File: src/rtl/rr_multi_gnt_arb.sv
// rr_multi_gnt_arb
//   Registered multi-grant arbiter. Each unstalled cycle it picks up to REQS
//   requesters out of WIDTH request lines. The search runs either from index 0
//   (fixed priority) or from a rotating pointer (round-robin). It registers one
//   one-hot grant slot per pick.
//
// Ports
//   clock    : sole clock, rising edge
//   reset_n  : asynchronous active-low reset
//   req      : request lines, sampled on the rising edge
//   rr_en    : 1 = round-robin from ptr, 0 = fixed lowest-index-first
//   stall    : 1 = hold every register, ignore req
//   gnt_bus  : slot j at [(j+1)*WIDTH-1 -: WIDTH], one-hot or zero
//   gnt      : OR of all slots
//   gnt_cnt  : number of non-zero slots
//   empty    : 1 when no grant was issued
//   ptr      : current round-robin priority pointer
module rr_multi_gnt_arb #(
    parameter int WIDTH = 8,
    parameter int REQS  = 2,
    parameter int PTR_W = $clog2(WIDTH),
    parameter int CNT_W = $clog2(REQS + 1)
) (
    input  logic                    clock,
    input  logic                    reset_n,
    input  logic [WIDTH-1:0]        req,
    input  logic                    rr_en,
    input  logic                    stall,
    output logic [WIDTH*REQS-1:0]   gnt_bus,
    output logic [WIDTH-1:0]        gnt,
    output logic [CNT_W-1:0]        gnt_cnt,
    output logic                    empty,
    output logic [PTR_W-1:0]        ptr
);

    logic [REQS-1:0][WIDTH-1:0] gnt_bus_q, gnt_bus_d;
    logic [WIDTH-1:0]           gnt_q, gnt_d;
    logic [CNT_W-1:0]           gnt_cnt_q, gnt_cnt_d;
    logic                       empty_q, empty_d;
    logic [PTR_W-1:0]           ptr_q, ptr_d;

    // Selection scratch
    logic [REQS-1:0][WIDTH-1:0] slot;
    logic [CNT_W-1:0]           cnt;
    logic [PTR_W-1:0]           start;
    logic [PTR_W-1:0]           idx;
    logic [PTR_W-1:0]           last;
    logic [PTR_W:0]             sum;
    logic [WIDTH-1:0]           gnt_or;

    // Walk the request vector in search order. Each hit fills the next free
    // slot, so slot 0 is always the highest-priority grant. The index wraps by
    // explicit subtraction, which keeps a non-power-of-2 WIDTH in range.
    always_comb begin
        slot  = '0;
        cnt   = '0;
        last  = '0;
        sum   = '0;
        idx   = '0;
        start = rr_en ? ptr_q : '0;
        for (int k = 0; k < WIDTH; k++) begin
            sum = {1'b0, start} + (PTR_W+1)'(k);
            if (sum >= (PTR_W+1)'(WIDTH))
                sum = sum - (PTR_W+1)'(WIDTH);
            idx = sum[PTR_W-1:0];
            if (req[idx] && (cnt < CNT_W'(REQS))) begin
                for (int j = 0; j < REQS; j++)
                    if (cnt == CNT_W'(j))
                        slot[j][idx] = 1'b1;
                last = idx;
                cnt  = cnt + CNT_W'(1);
            end
        end
        gnt_or = '0;
        for (int j = 0; j < REQS; j++)
            gnt_or = gnt_or | slot[j];
    end

    always_comb begin
        gnt_bus_d = gnt_bus_q;
        gnt_d     = gnt_q;
        gnt_cnt_d = gnt_cnt_q;
        empty_d   = empty_q;
        ptr_d     = ptr_q;
        if (!stall) begin
            gnt_bus_d = slot;
            gnt_d     = gnt_or;
            gnt_cnt_d = cnt;
            empty_d   = (cnt == '0);
            if (!rr_en)
                ptr_d = '0;
            else if (cnt != '0)
                // Resume one past the last requester served this cycle.
                ptr_d = (last == PTR_W'(WIDTH - 1)) ? '0 : last + PTR_W'(1);
        end
    end

    always_ff @(posedge clock or negedge reset_n) begin
        if (!reset_n) begin
            gnt_bus_q <= '0;
            gnt_q     <= '0;
            gnt_cnt_q <= '0;
            empty_q   <= 1'b1;
            ptr_q     <= '0;
        end else begin
            gnt_bus_q <= gnt_bus_d;
            gnt_q     <= gnt_d;
            gnt_cnt_q <= gnt_cnt_d;
            empty_q   <= empty_d;
            ptr_q     <= ptr_d;
        end
    end

    assign gnt_bus = gnt_bus_q;
    assign gnt     = gnt_q;
    assign gnt_cnt = gnt_cnt_q;
    assign empty   = empty_q;
    assign ptr     = ptr_q;

endmodule

File: config.mk
export PLATFORM = ihp-sg13g2
export DESIGN_NAME = rr_multi_gnt_arb
export DESIGN_NICKNAME = d
export VERILOG_FILES = /design/src/rtl/rr_multi_gnt_arb.sv
export SDC_FILE = /design/constraint.sdc
export NUM_CORES = 1
export LEC_CHECK = 0
export BUFFER_PORTS_ARGS = -buffer_cell sg13g2_buf_4
export CORE_ASPECT_RATIO = 0.75
export CORE_MARGIN = 35
export CORE_UTILIZATION = 35
export DETAILED_ROUTE_END_ITERATION = 16
export PLACE_DENSITY = 0.65
export SYNTH_ARGS = -nofsm -noshare
export SYNTH_HDL_FRONTEND = slang
export SYNTH_SLANG_ARGS = --single-unit
File: constraint.sdc
create_clock -name clock -period 3.1 [get_ports clock]
set_input_delay 0.93 -clock clock [delete_from_list [all_inputs] [get_ports clock]]
set_output_delay 0.93 -clock clock [all_outputs]
set_load 0.005 [all_outputs]
==> results.md <==
| Stage | Item | Reported |
|:---|:---|:---|
| outcome | Result of the run | finished clean |
| timing | Count of final hold-check violations | 0 |
| pwr | Pwr per Cell Area | 371 mW/mm2 |
| cts | Clock latency at the later pin of the worst-skew pair | 170 ps |
| setup path | Critical-path maximum fanout | 8 |
| route | Number of design rule violations left after detail routing | 0 |
| setup path | Worst path slowest cell | mux4_1 |
| timing | Transition at the pin with the smallest max-transition slack | 560 ps |
| logic synthesis | Number of synthesized register bits | 30 |
| worst hold path | Hold path cells | 2 |
| run | Count of max-cap constraint violations | 0 |
| floorplan | Total number of placement rows | 30 |
| setup path | Setup slack of the worst register-to-register path | 450 ps |
| grt | Total congestion overflow after global routing | 0 |
| setup path | Arr. time, crit path | 3050 ps |
| logic synthesis | Leading area contributor after synthesis | dfrbpq_1 |
| cts | CTS Buffer Depth | 2 |
| floorplan | Floorplan die area | 0.0435 mm2 |
| floorplan | Core area | 0.0180 mm2 |
| setup path | Startpoint-to-endpoint class of the critical path | input pin to flip-flop |
| grt | Global-route wire length before repair | 28600 um |
| timing | Final critical-path share of the clock period | 0.975 |
| setup path | Critical path, cell by cell | buf_4 -> buf_4 -> nand2_2 -> a21oi_1 -> mux4_1 -> nand3_1 -> buf_1 -> nor3_2 -> a21oi_2 -> a21o_2 -> a221oi_1 -> buf_2 -> nor3_1 -> nor4_2 -> xnor2_1 -> o21ai_1 |
| cts | Clock Root Buffer | buf_8 |
| placed design | Cell count after placement | 606 |
| worst hold path | Hold Crit Class | flip-flop to flip-flop |
| floorplan | Die width | 229 um |
| logic synthesis | Top post-synthesis cells by count | a221oi_1, a21oi_1, inv_1 |
| logic synthesis | Mean post-synth cell area | 13.1 um2 |
| floorplan | Taps Inserted | 0 |
| logic synthesis | Mapped Cells | 510 |
| logic synthesis | Top FF cell, synth | dfrbpq_1 |
| finish | Area used by multi-input combinational logic | 0.00430 mm2 |
| grt | Global-route usage over all layers | 0.0555 |
| timing | Max-Slew Margin vs Limit | 0.777 |
| route | First-iteration detailed-routing DRC count | 223 |
| pwr | Cell leakage power | 677 nW |
| setup path | R2R Path End | ptr[2] |
| route | Detailed Route WL | 18500 um |
| placed design | Weighted congestion reported at the end of routability-driven placement | 0.502 |
| route | Detail-routed net length per standard cell | 29.4 um |
| timing | Smallest hold slack | 297 ps |
| cts | CTS sink cnt | 30 |
| cts | Number of buffers inserted during clock tree synthesis | 9 |
| placed design | Port Buffers | 41 |
| setup path | Worst Path Buf+Inv | 4 |
| cts | Clock-pin slew on the worst setup and hold paths | 20 ps |
| logic synthesis | Nets in the synthesized netlist | 522 |
| timing | Achievable clock frequency | 0.331 GHz |
| logic synthesis | Area contributors post-synth | dfrbpq_1, a221oi_1, a21oi_1 |
| route | Length of the first detailed-routing pass in iterations | 4 |
| setup path | Peak per-stage delay on the critical path | 210 ps |
| floorplan | Starting utilization of the core area | 0.370 |
| pwr | Post-route total power | 0.00290 W |
| route | Vias | 4292 |
| finish | Area growth syn-to-layout | 17.1% |
| worst hold path | Worst Hold End | gnt_bus[15] |
| logic synthesis | Distinct cell type count after synthesis | 38 |
| timing | Max-fanout violation count | 0 |
| logic synthesis | Synth warn | 1 |
| setup path | Logic depth of the worst register-to-register path | 15 |
| timing | Final setup violating endpoints | 0 |
| pwr | Maximum vdd drop | 6.30 mV |
| finish | Nets | 642 |
| finish | FF/Latch Area | 0.00147 mm2 |
| timing | Tmin final | 3020 ps |
| placed design | HPWL after detailed placement | 15200 um |
| finish | Number of antenna diodes | 0 |
| worst hold path | Worst Hold Launch | gnt_bus[15] |
| finish | Filler Cell Count | 1140 |
| timing | Worst clock skew on the final layout | 1.29 ps |
| cts | H-tree depth reported by CTS | 3 |
| setup path | Cell class contributing the biggest share of worst-path delay | compound AO/OA/AOI/OAI gates |
| grt | Initial antenna violation count | 0 |
| logic synthesis | Yosys top cell area share | 0.221 |
| grt | Number of global-route vias before repair | 4321 |
| floorplan | Overall die height | 189 um |
| route | Number of nets still failing antenna checks after routing | 0 |
| finish | Share of layout cells above drive strength 1 | 0.167 |
| setup path | Sort of element at the end of the critical path | flip-flop |
| route | Routed vias/inst | 6.81 |
| timing | Max-slew violation count | 0 |
| setup path | CP most frequent cell | buf_4 |
| finish | Number of non-filler instances in the completed layout | 630 |
| logic synthesis | Most common cell in the synthesized netlist | a221oi_1 |
| grt | Pin count of the biggest net entering global routing | 9 |
| logic synthesis | Post-Synthesis Cell Area | 0.00666 mm2 |
| cts | CTS tree | done |
| setup path | Data required time at the worst endpoint | 3130 ps |
| logic synthesis | Proportion of synthesized chip area in sequential cells | 0.221 |
| setup path | Start of the worst register-to-register path | ptr[0] |
| setup path | Kind of start point of the critical path | input pin |
| floorplan | Number of I/O pins | 42 |
-- where the power goes --
part           switching [W]  internal, W
registers          0.0000600     0.000710
clock network       0.000111     0.000214
logic                0.00103     0.000774
-- timing repair --
action / 4_1_cts / 5_1_grt
resized for setup: 0 / 8
setup endpoints to repair: 0 / 11
hold buffers: 0 / 0
setup buffers: 0 / 13
-- worst min-delay path, delay by kind of cell (launching register included) --
family          cells  cell delay, ps
compound gates      1              50
buf+inv             1              40
flops               1             170
-- cells in the final DEF, fill, tap and decap left out, types with 22 or more instances in the layout --
cell,synthesis,routed
buf_1,28,104
buf_4,9,48
a221oi_1,45,45
a21oi_1,44,44
inv_1,40,42
nand2_1,38,38
o21ai_1,36,36
a22oi_1,30,30
nor2_1,30,30
dfrbpq_1,30,30
nand3_1,22,22
-- how the worst max path moves through the flow --
| stage | startpoint | to | slack [ps] | depth (start not counted) |
|---|---|---|---|---|
| after floorplan | rr_en | ptr[1] | 100 | 16 |
| after global placement | rr_en | ptr[2] | -130 | 14 |
| after detailed placement | rr_en | ptr[2] | -150 | 14 |
| after CTS | rr_en | ptr[2] | 20 | 14 |
| after global routing | rr_en | ptr[1] | -20 | 16 |
| final | rr_en | ptr[2] | 80 | 16 |
-- routing by layer --
metal,routed length [um],global-route usage
Metal5,38,0
Metal3,9190,0.102
Metal4,695,0
Metal2,8580,0.121
-- kinds of logic (layout without fill, tap and decap cells) --
logic type             after synthesis  count (layout)  share of synthesized area
XOR/XNOR                             3               3                    0.00654
buffers and inverters               97             217                      0.135
multiplexers                        26              26                     0.0923
AO/OA/AOI/OAI                      171             171                      0.288
flip-flops                          30              30                      0.221
AND/OR/NAND/NOR                    183             183                      0.257
-- cell type report --
type	count	area share
Clock buffer	9	0.0272
Multi-Input combinational cell	383	0.551
Clock inverter	2	0.00140
Timing Repair Buffer	166	0.204
Sequential cell	30	0.188
Inverter	40	0.0279
-- state kept, by name, summed over array words and instances, names as in the netlist --
signal	count
gnt	8
gnt_cnt	2
ptr	3
empty	1
gnt_bus	16
-- stage by stage --
stage                     area, um2  TNS, ps  utilization  setup slack, ps
after floorplan                6660        0            -             98.5
after global placement         7460     -424        0.414             -130
after detailed placement       7460     -638        0.414             -155
after CTS                      7690        0        0.427             18.8
after global routing           7800    -29.5        0.433            -17.4
final                          7800        0        0.433             77.9
Power figures use the tool's default switching activity.
